==> src/rtl/stereo_pkg.sv <==
// Shared definitions for the stereo capture controller.
// Contents: FSM state encodings, eye select constants, frame size and counter-width helpers.
package stereo_pkg;

  // Capture sequencer states.
  localparam logic [2:0] StIdle   = 3'd0;
  localparam logic [2:0] StEnL    = 3'd1;
  localparam logic [2:0] StDrainL = 3'd2;
  localparam logic [2:0] StGap    = 3'd3;
  localparam logic [2:0] StEnR    = 3'd4;
  localparam logic [2:0] StDrainR = 3'd5;
  localparam logic [2:0] StFin    = 3'd6;

  // Value carried on out_eye.
  localparam logic EyeL = 1'b0;
  localparam logic EyeR = 1'b1;

  // Number of bytes in one eye frame.
  function automatic int unsigned frame_bytes(int unsigned n, int unsigned m, int unsigned bpp);
    return n * m * bpp;
  endfunction

  // Width of a counter that holds 0..n-1 (at least one bit).
  function automatic int unsigned idx_w(int unsigned n);
    return (n > 1) ? $clog2(n) : 1;
  endfunction

endpackage

==> src/rtl/pixel_pos_counter.sv <==
// Tracks the position of the current byte inside an eye frame.
// Ports:
//   clk, rst_n        clock, synchronous active-low reset
//   inc               advance by one accepted byte
//   clr               return to byte 0 of pixel 0 of row 0 (wins over inc)
//   byte_idx/col/row  position of the next byte to be accepted
//   eol               next byte is the last of its row
//   eof               next byte is the last of the frame
module pixel_pos_counter
  import stereo_pkg::*;
#(
  parameter int unsigned N   = 450,
  parameter int unsigned M   = 450,
  parameter int unsigned BPP = 3,
  localparam int unsigned BW = idx_w(BPP),
  localparam int unsigned CW = idx_w(N),
  localparam int unsigned RW = idx_w(M)
) (
  input  logic          clk,
  input  logic          rst_n,
  input  logic          inc,
  input  logic          clr,
  output logic [BW-1:0] byte_idx,
  output logic [CW-1:0] col,
  output logic [RW-1:0] row,
  output logic          eol,
  output logic          eof
);

  localparam logic [BW-1:0] ByteLast = BW'(BPP - 1);
  localparam logic [CW-1:0] ColLast  = CW'(N - 1);
  localparam logic [RW-1:0] RowLast  = RW'(M - 1);

  logic [BW-1:0] byte_q, byte_d;
  logic [CW-1:0] col_q, col_d;
  logic [RW-1:0] row_q, row_d;
  logic          last_byte, last_col, last_row;

  always_comb begin
    last_byte = (byte_q == ByteLast);
    last_col  = (col_q == ColLast);
    last_row  = (row_q == RowLast);
    byte_d    = byte_q;
    col_d     = col_q;
    row_d     = row_q;
    if (clr) begin
      byte_d = '0;
      col_d  = '0;
      row_d  = '0;
    end else if (inc) begin
      if (!last_byte) begin
        byte_d = byte_q + 1'b1;
      end else begin
        byte_d = '0;
        if (!last_col) begin
          col_d = col_q + 1'b1;
        end else begin
          col_d = '0;
          row_d = last_row ? '0 : row_q + 1'b1;
        end
      end
    end
  end

  always_ff @(posedge clk) begin
    if (!rst_n) begin
      byte_q <= '0;
      col_q  <= '0;
      row_q  <= '0;
    end else begin
      byte_q <= byte_d;
      col_q  <= col_d;
      row_q  <= row_d;
    end
  end

  assign byte_idx = byte_q;
  assign col      = col_q;
  assign row      = row_q;
  assign eol      = last_byte && last_col;
  assign eof      = last_byte && last_col && last_row;

endmodule

==> src/rtl/stereo_capture_ctrl.sv <==
// Stereo capture sequencer: enables the left source for one frame, waits for its bytes, idles
// GAP_CYC cycles, then repeats for the right source. Both byte streams are muxed onto one
// registered, eye-tagged output with start-of-frame, end-of-line and end-of-frame markers.
// Ports:
//   clk, rst_n            clock, synchronous active-low reset
//   start, abort          capture start pulse (idle only), capture abort level
//   cam_en_l/r            source enables (never both high)
//   valid_l/r, data_l/r   source byte streams
//   out_valid/data/eye    tagged output byte, one cycle after the source byte
//   out_sof/eol/eof       frame/row markers qualified by out_valid
//   busy, done, err       not idle, end-of-capture pulse, sticky protocol error
module stereo_capture_ctrl
  import stereo_pkg::*;
#(
  parameter int unsigned N       = 450,
  parameter int unsigned M       = 450,
  parameter int unsigned BPP     = 3,
  parameter int unsigned GAP_CYC = 2
) (
  input  logic       clk,
  input  logic       rst_n,
  input  logic       start,
  input  logic       abort,
  output logic       cam_en_l,
  output logic       cam_en_r,
  input  logic       valid_l,
  input  logic [7:0] data_l,
  input  logic       valid_r,
  input  logic [7:0] data_r,
  output logic       out_valid,
  output logic [7:0] out_data,
  output logic       out_eye,
  output logic       out_sof,
  output logic       out_eol,
  output logic       out_eof,
  output logic       busy,
  output logic       done,
  output logic       err
);

  localparam int unsigned FrameBytes = frame_bytes(N, M, BPP);
  localparam int unsigned CntW       = $clog2(FrameBytes + 1);
  localparam int unsigned GapW       = idx_w(GAP_CYC);

  localparam logic [CntW-1:0] ReqLast = CntW'(FrameBytes - 1);
  localparam logic [CntW-1:0] RxFull  = CntW'(FrameBytes);
  localparam logic [GapW-1:0] GapLast = GapW'(GAP_CYC - 1);

  logic [2:0]      state_q, state_d;
  logic [CntW-1:0] req_cnt_q, req_cnt_d;
  logic [CntW-1:0] rx_cnt_q, rx_cnt_d;
  logic [GapW-1:0] gap_q, gap_d;
  logic            err_q, err_d;

  logic       out_valid_q, out_eye_q, out_sof_q, out_eol_q, out_eof_q;
  logic [7:0] out_data_q;

  logic eye_sel, eye_active, sel_valid, other_valid;
  logic start_acc, eye_done, accept, err_set, pos_clr;
  logic pos_eol, pos_eof;

  logic [idx_w(BPP)-1:0] pos_byte;
  logic [idx_w(N)-1:0]   pos_col;
  logic [idx_w(M)-1:0]   pos_row;
  logic                  unused_pos;

  // Receive-side decode.
  always_comb begin
    eye_sel     = (state_q == StEnR) || (state_q == StDrainR);
    eye_active  = eye_sel || (state_q == StEnL) || (state_q == StDrainL);
    // Outside an eye window (GAP/FIN) both inputs count as unselected: sel_valid is then
    // valid_l and is flagged through the !eye_active term below.
    sel_valid   = eye_sel ? valid_r : valid_l;
    other_valid = eye_sel ? valid_l : valid_r;
    start_acc   = (state_q == StIdle) && start && !abort;
    eye_done    = ((state_q == StDrainL) || (state_q == StDrainR)) && (rx_cnt_q == RxFull);
    accept      = !abort && eye_active && sel_valid && (rx_cnt_q != RxFull);
    // Idle traffic (e.g. the byte still in flight after abort or reset) is not an error.
    err_set     = !abort && (state_q != StIdle) &&
                  (other_valid || (sel_valid && (!eye_active || (rx_cnt_q == RxFull))));
    pos_clr     = start_acc || eye_done || abort;
  end

  // Sequencer.
  always_comb begin
    state_d   = state_q;
    req_cnt_d = '0;
    gap_d     = '0;
    if (abort) begin
      state_d = StIdle;
    end else begin
      case (state_q)
        StIdle: begin
          if (start) state_d = StEnL;
        end
        StEnL, StEnR: begin
          if (req_cnt_q == ReqLast) begin
            state_d = (state_q == StEnL) ? StDrainL : StDrainR;
          end else begin
            req_cnt_d = req_cnt_q + 1'b1;
          end
        end
        StDrainL: begin
          if (eye_done) state_d = StGap;
        end
        StGap: begin
          if (gap_q == GapLast) state_d = StEnR;
          else gap_d = gap_q + 1'b1;
        end
        StDrainR: begin
          if (eye_done) state_d = StFin;
        end
        StFin: begin
          state_d = StIdle;
        end
        default: begin
          state_d = StIdle;
        end
      endcase
    end
  end

  always_comb begin
    if (pos_clr) rx_cnt_d = '0;
    else if (accept) rx_cnt_d = rx_cnt_q + 1'b1;
    else rx_cnt_d = rx_cnt_q;

    if (start_acc) err_d = 1'b0;
    else if (err_set) err_d = 1'b1;
    else err_d = err_q;
  end

  always_ff @(posedge clk) begin
    if (!rst_n) begin
      state_q     <= StIdle;
      req_cnt_q   <= '0;
      rx_cnt_q    <= '0;
      gap_q       <= '0;
      err_q       <= 1'b0;
      out_valid_q <= 1'b0;
      out_data_q  <= 8'h00;
      out_eye_q   <= EyeL;
      out_sof_q   <= 1'b0;
      out_eol_q   <= 1'b0;
      out_eof_q   <= 1'b0;
    end else begin
      state_q     <= state_d;
      req_cnt_q   <= req_cnt_d;
      rx_cnt_q    <= rx_cnt_d;
      gap_q       <= gap_d;
      err_q       <= err_d;
      out_valid_q <= accept;
      out_sof_q   <= accept && (rx_cnt_q == '0);
      out_eol_q   <= accept && pos_eol;
      out_eof_q   <= accept && pos_eof;
      if (accept) begin
        out_data_q <= eye_sel ? data_r : data_l;
        out_eye_q  <= eye_sel ? EyeR : EyeL;
      end
    end
  end

  pixel_pos_counter #(
    .N  (N),
    .M  (M),
    .BPP(BPP)
  ) u_pos (
    .clk     (clk),
    .rst_n   (rst_n),
    .inc     (accept),
    .clr     (pos_clr),
    .byte_idx(pos_byte),
    .col     (pos_col),
    .row     (pos_row),
    .eol     (pos_eol),
    .eof     (pos_eof)
  );

  // Raw position is only needed through eol/eof here.
  assign unused_pos = ^{pos_byte, pos_col, pos_row};

  assign cam_en_l  = (state_q == StEnL);
  assign cam_en_r  = (state_q == StEnR);
  assign busy      = (state_q != StIdle);
  assign done      = (state_q == StFin);
  assign err       = err_q;
  assign out_valid = out_valid_q;
  assign out_data  = out_data_q;
  assign out_eye   = out_eye_q;
  assign out_sof   = out_sof_q;
  assign out_eol   = out_eol_q;
  assign out_eof   = out_eof_q;

endmodule
==> config.mk <==
export PLATFORM = ihp-sg13g2
export DESIGN_NAME = stereo_capture_ctrl
export DESIGN_NICKNAME = d
export VERILOG_FILES = /design/src/rtl/stereo_pkg.sv /design/src/rtl/pixel_pos_counter.sv /design/src/rtl/stereo_capture_ctrl.sv
export SDC_FILE = /design/constraint.sdc
export NUM_CORES = 1
export LEC_CHECK = 0
export BUFFER_PORTS_ARGS = -buffer_cell sg13g2_buf_2
export CORE_MARGIN = 25
export CORE_UTILIZATION = 35
export DETAILED_ROUTE_END_ITERATION = 12
export GPL_ROUTABILITY_DRIVEN = 0
export GPL_TIMING_DRIVEN = 0
export HOLD_SLACK_MARGIN = 0.12
export PLACE_DENSITY = 0.55
export SLEW_MARGIN = 20
export SYNTH_ARGS = -nofsm -noshare
export SYNTH_HDL_FRONTEND = slang
export SYNTH_HIERARCHICAL = 1
export SYNTH_SLANG_ARGS = --single-unit
==> constraint.sdc <==
create_clock -name clk -period 2.1 [get_ports clk]
set_input_delay 0.42 -clock clk [delete_from_list [all_inputs] [get_ports clk]]
set_output_delay 0.42 -clock clk [all_outputs]
set_load 0.05 [all_outputs]
==> summary.md, run 1 <==
| Metric | Value |
|---|---|
| Outcome | complete, but fails checks |
| Violated checks | max-fanout violations |
| ANT nets after route | 0 |
| Crit path capture type | flip-flop |
| Total via count in the routed design | 3,124 |
| Peak Freq | 523 MHz |
| Unique masters post-synth | 34 |
| Dpl cells | 559 |
| Family with the most delay on the worst path | simple AND/OR/NAND/NOR gates |
| Slew of the pin with the lowest slew margin | 280 ps |
| Insertion delay of the later-clocked pin in the worst-skew pair | 300 ps |
| Total DRC errors in the routed layout | 0 |
| Clock Sinks | 78 |
| Commonest register cell after synthesis | dfrbpq_1 |
| Tcrit/Tclk final | 91.1% |
| Number of standard cells in the layout, taps in and fillers out | 584 |
| Startpoint type of the worst setup path | flip-flop |
| Iter 0 DRT Violations | 164 |
| TritonCTS Buffers | 17 |
| Combinational group share of total power | 2.9% |
| Total wire length after detailed routing | 12,500 um |
| Floorplan row count | 38 |
| I/O pin count | 40 |
| Final Hold Fails | 0 |
| Wire length of the first global-routing pass | 20,000 um |
| Worst Setup Slack, final | 186 ps |
| Clock network power share | 43.3% |
| Slew margin rel. | 88.8% |
| Required time at the endpoint of the critical path | 2270 ps |
| Largest fanout of any net on the critical path | 8 |
| Longest Clk Path Bufs | 2 |
| Number of global-route vias before repair | 3,217 |
| Max-fanout violation count | 1 |
| Crit-path slowest cell | and4_1 |
| Mapped Area | 0.00744 mm^2 |
| Layout Utilization | 44.5% |
| Unrepaired setup endpoints after global routing | no |
| Root Buffer Master | buf_8 |
| Worst vdd rail ir drop | 4.74 mV |
| Max Cap Violations | 0 |
| Global-route usage over all layers | 4.48% |
| Instance count of the mapped netlist | 433 |
| Metal4 routed WL | 75 um |
| Sequential area share after synthesis | 51.4% |
| Number of H-tree levels | 4 |
| CP most frequent cell | buf_2 |
| Flop pwr share | 53.8% |
| Leakage component of the power | 764 nW |
| Routed Metal2 length | 6870 um |
| DIE AREA | 0.0383 mm^2 |
| Top layer used by detailed routing | Metal4 |
| TritonCTS clock tree | done |
| Final net count | 606 |
| Area of the core | 0.0208 mm^2 |
| Fraction of final layout cells sized beyond drive strength 1 | 14.6% |
| Final setup violation count | 0 |
| Net switching component of the power | 0.000560 W |
| Die Y-Extent | 196 um |
| Arrival time reported for the critical path endpoint | 2090 ps |
| Clock Pin Slew Worst Setup and Hold Paths | 30 ps |
| Internal power consumption | 0.00320 W |
| Area growth, synth to finish | 24.7% |
| Number of tapcells | 0 |
| Power density normalized to cell area | 405 mW/mm^2 |
| Proportion of total power due to net switching | 14.9% |
| Total power consumption of the routed design | 0.00376 W |
| Maximum clock skew at final layout | 8.82 ps |
| Starting density of the core | 35.7% |
| Yosys reg bits | 78 |
| Port Buffers | 39 |
| Maximum number of pins on one net before global-route repair | 17 |
| Global route total overflow | 0 |
| Worst setup slack before clock tree synthesis | -410 ps |
| Synth Area per Inst | 17.2 um^2 |
| Maximum single-stage delay on the critical path | 190 ps |
| Metal3 routed WL | 5510 um |
| Cell breakdown of the critical path | buf_2 > buf_2 > nor2b_1 > a22oi_1 > a21oi_2 > nand2_2 > buf_4 > buf_2 > inv_2 > and4_1 > nand2_2 > or3_1 > o21ai_1 > o21ai_1 |
| Routed wire length per instance | 21.3 um |
| Worst Hold Margin | 292 ps |
| Pins Over Slew Limit | 0 |
| Min-Delay Path Class | reg -> reg |
| Buf+Inv Stages, Crit Path | 5 |
| Warning count from the yosys run | 4 |
| Hold-fix buffers, CTS | 0 |
| Initial antenna violation count | 0 |
| Die Wd | 196 um |
| Crit Path Class | reg -> reg |
| Total iterations of the first detailed-routing run | 4 |
| Half-perimeter wire length after placement | 9470 um |
| Routed via count divided by cell count | 5.35 |
| Antenna Diode Count | 0 |
| Clock period minus final worst setup slack | 1910 ps |
==> worst paths after layout <==
check,from,to,slack [ps],cells after the start
worst max-delay path,state_q[2]$_SDFFE_PP0P_,u_pos/row[8]$_SDFFE_PP0P_,190,14
worst min-delay path,req_cnt_q[0]$_SDFF_PP0_,req_cnt_q[0]$_SDFF_PP0_,290,1
worst max register to register,state_q[2]$_SDFFE_PP0P_,u_pos/row[8]$_SDFFE_PP0P_,190,14
worst min register to register,req_cnt_q[0]$_SDFF_PP0_,req_cnt_q[0]$_SDFF_PP0_,290,1
==> routing by layer <==
layer,track usage [%],vias up
Metal1,-,1751
Metal2,11.1,1351
Metal3,7.24,22
Metal4,0,0
Metal5,0,-
==> power by group through the flow <==
stage / sequential [W] / clock, W / combinational [W]
3_3_place_gp: 0.00204 / 0 / 0.000102
6_report: 0.00202 / 0.00163 / 0.000108
3_5_place_dp: 0.00204 / 0 / 0.000105
5_1_grt: 0.00202 / 0.00173 / 0.000121
4_1_cts: 0.00202 / 0.00167 / 0.000106
2_1_floorplan: 0.00205 / 0 / 0.0000621
==> through the flow <==
stage	area [um^2]	TNS, ps
after floorplan	7990	0
after global placement	8340	-1640
after detailed placement	8420	-5620
after CTS	9210	-12.4
after global routing	9270	0
final	9270	0
==> flip-flops by register name (all words and copies together), names as in the netlist <==
| register | cells |
|---|---|
| out_data | 8 |
| out_eye | 1 |
| req_cnt_q | 20 |
| rx_cnt_q | 20 |
| out_eof | 1 |
| u_pos/col | 9 |
| out_valid | 1 |
| u_pos/byte_idx | 2 |
| out_eol | 1 |
| u_pos/row | 9 |
| err | 1 |
| state_q | 3 |
| gap_q | 1 |
| out_sof | 1 |
==> what timing repair did <==
action                     4_1_cts  5_1_grt
hold endpoints to repair         0        0
setup buffers                    1        5
setup endpoints to repair       17       18
resized for setup                6        9
pin swaps                        1        4
==> cells in the mapped netlist (all sizes together), types with 13 or more instances <==
cell type / instances / share of area [%]
and2: 17 / 2.1
nand4: 22 / 3.2
dfrbpq: 78 / 51
inv: 18 / 1.3
xor2: 29 / 5.7
buf: 13 / 1.6
nor2: 77 / 7.6
xnor2: 26 / 5.1
a21oi: 14 / 1.8
nor3: 20 / 2.7
mux2: 18 / 4.4
nand3: 18 / 2.2
nand2: 29 / 2.8
==> layout make-up <==
type / count / area, um^2
Timing Repair Buffer: 56 / 483
Sequential cell: 78 / 3820
Inverter: 18 / 103
Buffer: 13 / 116
Multi-Input combinational cell: 322 / 3420
Tie cell: 78 / 566
Clock buffer: 17 / 749
Fill cell: 1266 / 11500
Clock inverter: 2 / 10.9
==> kinds of logic after synthesis <==
| family | count (synthesis) | share of synthesized area [%] |
|---|---|---|
| DFF | 78 | 51.4 |
| buffers and inverters | 31 | 2.90 |
| and+or+nand+nor | 221 | 26.7 |
| other | 2 | 0.195 |
| muxes | 18 | 4.39 |
| xor gates and xnor gates | 55 | 10.7 |
| AOI/OAI and AO/OA | 28 | 3.68 |
==> placed cells by master (no fill, tap or decap), types with 2 or more instances in the layout <==
cell type | synthesis | final
a21o_1 | 2 | 2
a21oi_1 | 13 | 12
a21oi_2 | 1 | 2
a22oi_1 | 4 | 4
and2_1 | 17 | 17
and3_1 | 4 | 4
and4_1 | 4 | 4
buf_1 | 7 | 21
buf_16 | 0 | 16
buf_2 | 4 | 46
buf_4 | 2 | 2
dfrbpq_1 | 78 | 78
inv_1 | 17 | 17
inv_2 | 1 | 3
mux2_1 | 18 | 18
nand2_1 | 29 | 24
nand2_2 | 0 | 5
nand2b_1 | 4 | 4
nand3_1 | 18 | 18
nand3b_1 | 4 | 4
nand4_1 | 22 | 22
nor2_1 | 76 | 74
nor2_2 | 1 | 3
nor2b_1 | 5 | 5
nor3_1 | 17 | 16
nor3_2 | 3 | 4
nor4_1 | 9 | 9
o21ai_1 | 8 | 8
or4_1 | 3 | 3
tiehi | 2 | 78
xnor2_1 | 26 | 26
xor2_1 | 29 | 29
(Power assumes the default switching activity.)
==> run 2, diff against run 1 <==
--- a/config.mk
+++ b/config.mk
@@ -6,13 +6,14 @@
 export NUM_CORES = 1
 export LEC_CHECK = 0
 export BUFFER_PORTS_ARGS = -buffer_cell sg13g2_buf_2
-export CORE_MARGIN = 25
+export CORE_MARGIN = 20
 export CORE_UTILIZATION = 35
 export DETAILED_ROUTE_END_ITERATION = 12
 export GPL_ROUTABILITY_DRIVEN = 0
 export GPL_TIMING_DRIVEN = 0
 export HOLD_SLACK_MARGIN = 0.12
 export PLACE_DENSITY = 0.55
+export SETUP_SLACK_MARGIN = 0.5
 export SLEW_MARGIN = 20
 export SYNTH_ARGS = -nofsm -noshare
 export SYNTH_HDL_FRONTEND = slang
==> run 2 against run 1 <==
Compared with the run above: the flow still finishes with violations (max-fanout violations); final cell count is 11% higher; global-route usage rose by 0.82 points; sequential power about the same; critical path type unchanged; critical endpoint is now rx_cnt_q[1]$_SDFFE_PP0P_; largest power group unchanged; highest routed layer is now Metal5.
==> summary.md, run 2 (synthesized netlist as in run 1, its figures left out) <==
| Metric | Value |
|---|---|
| Peak Freq | 577 MHz |
| Area of placed instances | 0.00846 mm^2 |
| Power density normalized to cell area | 374 mW/mm^2 |
| Iter 0 DRT Violations | 141 |
| Required time at the endpoint of the critical path | 2270 ps |
| Routed wire length per instance | 20.4 um |
| Wire length of the first global-routing pass | 21,100 um |
| Half-perimeter wire length after placement | 9410 um |
| Outcome | complete, but fails checks |
| Slew margin rel. | 90.4% |
| Routed via count divided by cell count | 5.19 |
| Pins Over Slew Limit | 0 |
| Longest Clk Path Bufs | 2 |
| Startpoint type of the worst setup path | flip-flop |
| Crit Path Class | reg -> reg |
| Starting density of the core | 36.6% |
| FF/Latch Area | 0.00383 mm^2 |
| Area of the core | 0.0203 mm^2 |
| Area growth, synth to finish | 36.1% |
| Tcrit/Tclk final | 82.5% |
| Port Buffers | 39 |
| Max-fanout violation count | 1 |
| Final setup violation count | 0 |
| Root Buffer Master | buf_8 |
| Most common library cell in the layout ignoring fill and taps | tiehi |
| Total iterations of the first detailed-routing run | 4 |
| Number of tapcells | 0 |
| Slew of the pin with the lowest slew margin | 239 ps |
| Total power consumption of the routed design | 0.00379 W |
| Floorplan row count | 37 |
| Hold-fix buffers, CTS | 0 |
| Fillers | 1,174 |
| DIE AREA | 0.0345 mm^2 |
| Fraction of final layout cells sized beyond drive strength 1 | 19.8% |
| Metal4 routed WL | 166 um |
| Global route total overflow | 0 |
| Arrival time reported for the critical path endpoint | 1900 ps |
| Final net count | 669 |
| Post-route standard cell area excluding fillers | 0.0101 mm^2 |
| Global-route usage over all layers | 5.30% |
| Area of the multi-input gates | 0.00352 mm^2 |
| Max Cap Violations | 0 |
| Clock Pin Slew Worst Setup and Hold Paths | 30 ps |
| Worst vdd rail ir drop | 4.03 mV |
| Leakage component of the power | 696 nW |
| Die Wd | 186 um |
| TritonCTS Buffers | 17 |
| Unrepaired setup endpoints after global routing | yes |
| Maximum number of pins on one net before global-route repair | 17 |
| Min-Delay Path Class | reg -> reg |
| Top Registers | req_cnt_q x20, rx_cnt_q x20 |
| Crit. Startpoint | state_q[2]$_SDFFE_PP0P_ |
| ANT nets after route | 0 |
| Antenna Diode Count | 0 |
| Worst setup slack before clock tree synthesis | -66.3 ps |
| Commonest non-fill, non-tap cells in the layout | tiehi (78), dfrbpq_1 (75), buf_1 (66) |
| Worst r2r src | state_q[2]$_SDFFE_PP0P_ |
| Number of H-tree levels | 4 |
| Clock Sinks | 78 |
| Violated checks | max-fanout violations |
| Total wire length after detailed routing | 13,200 um |
| Maximum clock skew at final layout | 8.44 ps |
| Crit path capture type | flip-flop |
| Layout Utilization | 49.8% |
| Insertion delay of the later-clocked pin in the worst-skew pair | 290 ps |
| Routed Metal2 length | 7530 um |
| Metal3 routed WL | 5500 um |
| Total DRC errors in the routed layout | 0 |
| Worst Setup Slack, final | 367 ps |
| Worst hold start | gap_q$_SDFF_PP0_ |
| Clock period minus final worst setup slack | 1730 ps |
| I/O pin count | 40 |
| Final Hold Fails | 0 |
| TritonCTS clock tree | done |
| Number of global-route vias before repair | 3,516 |
| Initial antenna violation count | 0 |
| Die Y-Extent | 186 um |
| Largest fanout of any net on the critical path | 6 |
| Total via count in the routed design | 3,357 |
run 2: cell count changes in the layout (fill, tap and decap cells not counted), sizes merged:
cell and change:
buf +63
run 2: path summary, 6_finish.rpt:
kind	endpoint	slack [ps]	depth (start not counted)
worst max-delay path	rx_cnt_q[1]$_SDFFE_PP0P_	370	19
worst min-delay path	gap_q$_SDFF_PP0_	290	1
worst max register to register	rx_cnt_q[1]$_SDFFE_PP0P_	370	19
worst min register to register	gap_q$_SDFF_PP0_	290	1
run 2: cell type report:
| cell class | instances | area share [%] |
|---|---|---|
| clock inverters | 2 | 0.108 |
| clock buffers | 17 | 7.40 |
| tie cells | 78 | 5.59 |
| inverters | 18 | 1.25 |
| multi-input cells | 322 | 34.8 |
| plain buffers | 13 | 1.56 |
| flip-flops and latches | 78 | 37.8 |
| repair buffers | 119 | 11.5 |
run 2: critical path, cell delays in order (launching register included):
cell,delay [ps]
dfrbpq_1,170
buf_2,80
buf_8,80
inv_8,30
nand4_1,180
a21oi_2,100
buf_1,80
buf_2,80
buf_1,70
buf_1,60
buf_1,60
buf_1,60
buf_1,60
buf_1,60
buf_2,80
buf_8,70
buf_1,60
nand2_1,60
xor2_1,100
nor2_1,60
run 2: timing repair:
item	4_1_cts	5_1_grt
resized for setup	29	45
cloned	0	0
setup endpoints to repair	47	53
setup buffers	41	28
pin swaps	13	29
run 2: stage by stage:
stage	setup TNS (ps)	hold slack, ps	cells
after floorplan	0	255	509
after global placement	0	279	548
after detailed placement	-514	290	559
after CTS	0	298	619
after global routing	0	318	647
final	0	289	647
run 2: report_power, final:
part | internal, W | total (W) | switching [W]
Clock | 0.00114 | 0.00163 | 0.000487
Combinational | 0.0000570 | 0.000135 | 0.0000777
Sequential | 0.00202 | 0.00202 | 0.00000368
run 2: routing by layer:
metal   share of wire, %  global-route usage [%]
Metal5              0.13                       0
Metal4               1.3                  0.0131
Metal3                42                    8.37
Metal2                57                    13.4
==> run 3, diff against run 2 <==
==> constraint.sdc (replaced) <==
create_clock -name clk -period 1.8 [get_ports clk]
set_input_delay 0.36 -clock clk [delete_from_list [all_inputs] [get_ports clk]]
set_output_delay 0.36 -clock clk [all_outputs]
set_load 0.05 [all_outputs]
==> run 3 against run 2 <==
Compared with the run above: the run still ends with max-fanout violations unresolved; die area unchanged; via count shrank 0.63%; core utilization is 2.1 points higher; critical path depth shrank 5; critical path type unchanged; largest power group unchanged; final area grew 4.2%; total power rose by 17%; first-iteration DRC count increased by 15%; flip-flop and latch count unchanged; sequential power increased by 17%; clock skew fell by 2.0 ps.
==> summary.md, run 3 (synthesized netlist as in run 1, its figures left out) <==
| Metric | Value |
|---|---|
| Violated checks | max-fanout violations |
| Net switching component of the power | 0.000667 W |
| Global route total overflow | 0 |
| Worst hold start | gap_q$_SDFF_PP0_ |
| Combinational group share of total power | 3.9% |
| Dpl cells | 559 |
| Worst Hold Margin | 288 ps |
| Fraction of final layout cells sized beyond drive strength 1 | 30.4% |
| Maximum clock skew at final layout | 6.47 ps |
| Leakage component of the power | 683 nW |
| Peak Freq | 620 MHz |
| Family with the most delay on the worst path | simple AND/OR/NAND/NOR gates |
| DIE AREA | 0.0345 mm^2 |
| Crit path capture type | flip-flop |
| Buf+Inv Stages, Crit Path | 6 |
| Clock Sinks | 78 |
| Commonest non-fill, non-tap cells in the layout | tiehi (78), dfrbpq_1 (76), nor2_2 (56) |
| Worst hold path depth | 1 |
| TritonCTS clock tree | done |
| Total via count in the routed design | 3,336 |
| Internal power consumption | 0.00377 W |
| Proportion of total power due to net switching | 15.0% |
| Die Wd | 186 um |
| Number of tapcells | 0 |
| Flop pwr share | 53.3% |
| Wire length of the first global-routing pass | 20,900 um |
| Most common library cell in the layout ignoring fill and taps | tiehi |
| Insertion delay of the later-clocked pin in the worst-skew pair | 290 ps |
| Maximum single-stage delay on the critical path | 170 ps |
| Area of the multi-input gates | 0.00371 mm^2 |
| Final setup violation count | 0 |
| Largest fanout of any net on the critical path | 7 |
| Worst Setup Slack, final | 187 ps |
| Clock period minus final worst setup slack | 1610 ps |
| Total iterations of the first detailed-routing run | 4 |
| Area growth, synth to finish | 41.8% |
| Worst setup slack before clock tree synthesis | -372 ps |
| Power density normalized to cell area | 421 mW/mm^2 |
| Starting density of the core | 36.6% |
| Half-perimeter wire length after placement | 9380 um |
| Maximum number of pins on one net before global-route repair | 17 |
| Pins Over Slew Limit | 0 |
| Area of the core | 0.0203 mm^2 |
| Crit-path slowest cell | dfrbpq_1 |
| Final net count | 657 |
| Clock network power share | 42.8% |
| Top Registers | req_cnt_q x20, rx_cnt_q x20 |
| FF/Latch Area | 0.00382 mm^2 |
| Crit Reg-Reg Endpoint | u_pos/row[1]$_SDFFE_PP0P_ |
| Unrepaired setup endpoints after global routing | yes |
| Port Buffers | 39 |
| Metal4 routed WL | 210 um |
| Total wire length after detailed routing | 13,300 um |
| Slew of the pin with the lowest slew margin | 272 ps |
| Iter 0 DRT Violations | 162 |
| Slew margin rel. | 89.2% |
| Number of standard cells in the layout, taps in and fillers out | 635 |
| I/O pin count | 40 |
| Final sum of negative setup slack | 0 ps |
| Routed wire length per instance | 20.9 um |
| Metal3 routed WL | 5630 um |
| Root Buffer Master | buf_8 |
| Hold worst-path end | gap_q$_SDFF_PP0_ |
| Worst vdd rail ir drop | 6.52 mV |
| Outcome | complete, but fails checks |
| Floorplan row count | 37 |
| Crit Path Class | reg -> reg |
| Hold-fix buffers, CTS | 0 |
| Longest Clk Path Bufs | 2 |
| Routed via count divided by cell count | 5.25 |
| Post-route standard cell area excluding fillers | 0.0105 mm^2 |
| Tcrit/Tclk final | 89.6% |
| Startpoint type of the worst setup path | flip-flop |
| Global-route usage over all layers | 5.25% |
| Area of placed instances | 0.00848 mm^2 |
| Number of H-tree levels | 4 |
| Die Y-Extent | 186 um |
| TritonCTS Buffers | 17 |
| Register-to-Register Setup Slack | 190 ps |
| Number of global-route vias before repair | 3,415 |
| Clock Pin Slew Worst Setup and Hold Paths | 30 ps |
| Antenna Diode Count | 0 |
| Max Cap Violations | 0 |
| Required time at the endpoint of the critical path | 1970 ps |
| Max-fanout violation count | 1 |
| Reg2Reg Depth | 14 |
| Final Hold Fails | 0 |
| ANT nets after route | 0 |
| Initial antenna violation count | 0 |
| Min-Delay Path Class | reg -> reg |
| Routed Metal2 length | 7410 um |
| Cell breakdown of the critical path | buf_2 > buf_8 > inv_8 > nand4_1 > a21oi_2 > nand2_2 > buf_8 > buf_16 > inv_8 > nand2_2 > nor2_2 > and2_1 > nand4_1 > a21oi_1 |
| Worst r2r src | state_q[2]$_SDFFE_PP0P_ |
| Total DRC errors in the routed layout | 0 |
| Arrival time reported for the critical path endpoint | 1780 ps |
| Fillers | 1,143 |
## run 3: metrics by stage
step / power [W] / utilization, %
3_3_place_gp: 0.00250 / 41.3
3_5_place_dp: 0.00251 / 41.7
5_1_grt: 0.00454 / 51.8
4_1_cts: 0.00445 / 49.6
2_1_floorplan: 0.00246 / -
6_report: 0.00444 / 51.8
## run 3: what timing repair did
item / CTS / global route
endpoints found under the setup margin: 76 / 80
pin swaps: 52 / 40
resized for setup: 105 / 57
setup buffers: 42 / 15
## run 3: how the worst max path moves through the flow
stage,startpoint,endpoint,cells past startpoint
2_1_floorplan,valid_l,u_pos/row[1]$_SDFFE_PP0P_,11
3_3_place_gp,valid_l,u_pos/row[7]$_SDFFE_PP0P_,12
3_5_place_dp,state_q[2]$_SDFFE_PP0P_,u_pos/row[7]$_SDFFE_PP0P_,14
4_1_cts,state_q[2]$_SDFFE_PP0P_,u_pos/row[7]$_SDFFE_PP0P_,14
5_1_grt,rx_cnt_q[3]$_SDFFE_PP0P_,u_pos/row[8]$_SDFFE_PP0P_,14
6_report,state_q[2]$_SDFFE_PP0P_,u_pos/row[1]$_SDFFE_PP0P_,14
## run 3: area by class of cell
cell class | count | area share, %
Clock buffer | 17 | 7.11
Inverter | 18 | 1.29
Sequential cell | 78 | 36.3
Buffer | 13 | 1.27
Clock inverter | 2 | 0.103
Multi-Input combinational cell | 322 | 35.1
Timing Repair Buffer | 107 | 13.4
Tie cell | 78 | 5.37
## run 3: power groups by stage
stage               registers (W)  clock network (W)   logic, W
floorplan                 0.00239                  0  0.0000745
global placement          0.00238                  0   0.000121
detailed placement        0.00238                  0   0.000125
CTS                       0.00236            0.00193   0.000157
global route              0.00236            0.00199   0.000190
finish                    0.00236            0.00190   0.000175
## run 3: layer usage
metal	vias up	part of all wire [%]	GRT usage (%)
Metal1	1855	-	-
Metal2	1431	56	13.4
Metal3	50	42	8.21
Metal4	0	1.6	0
Metal5	-	0	0
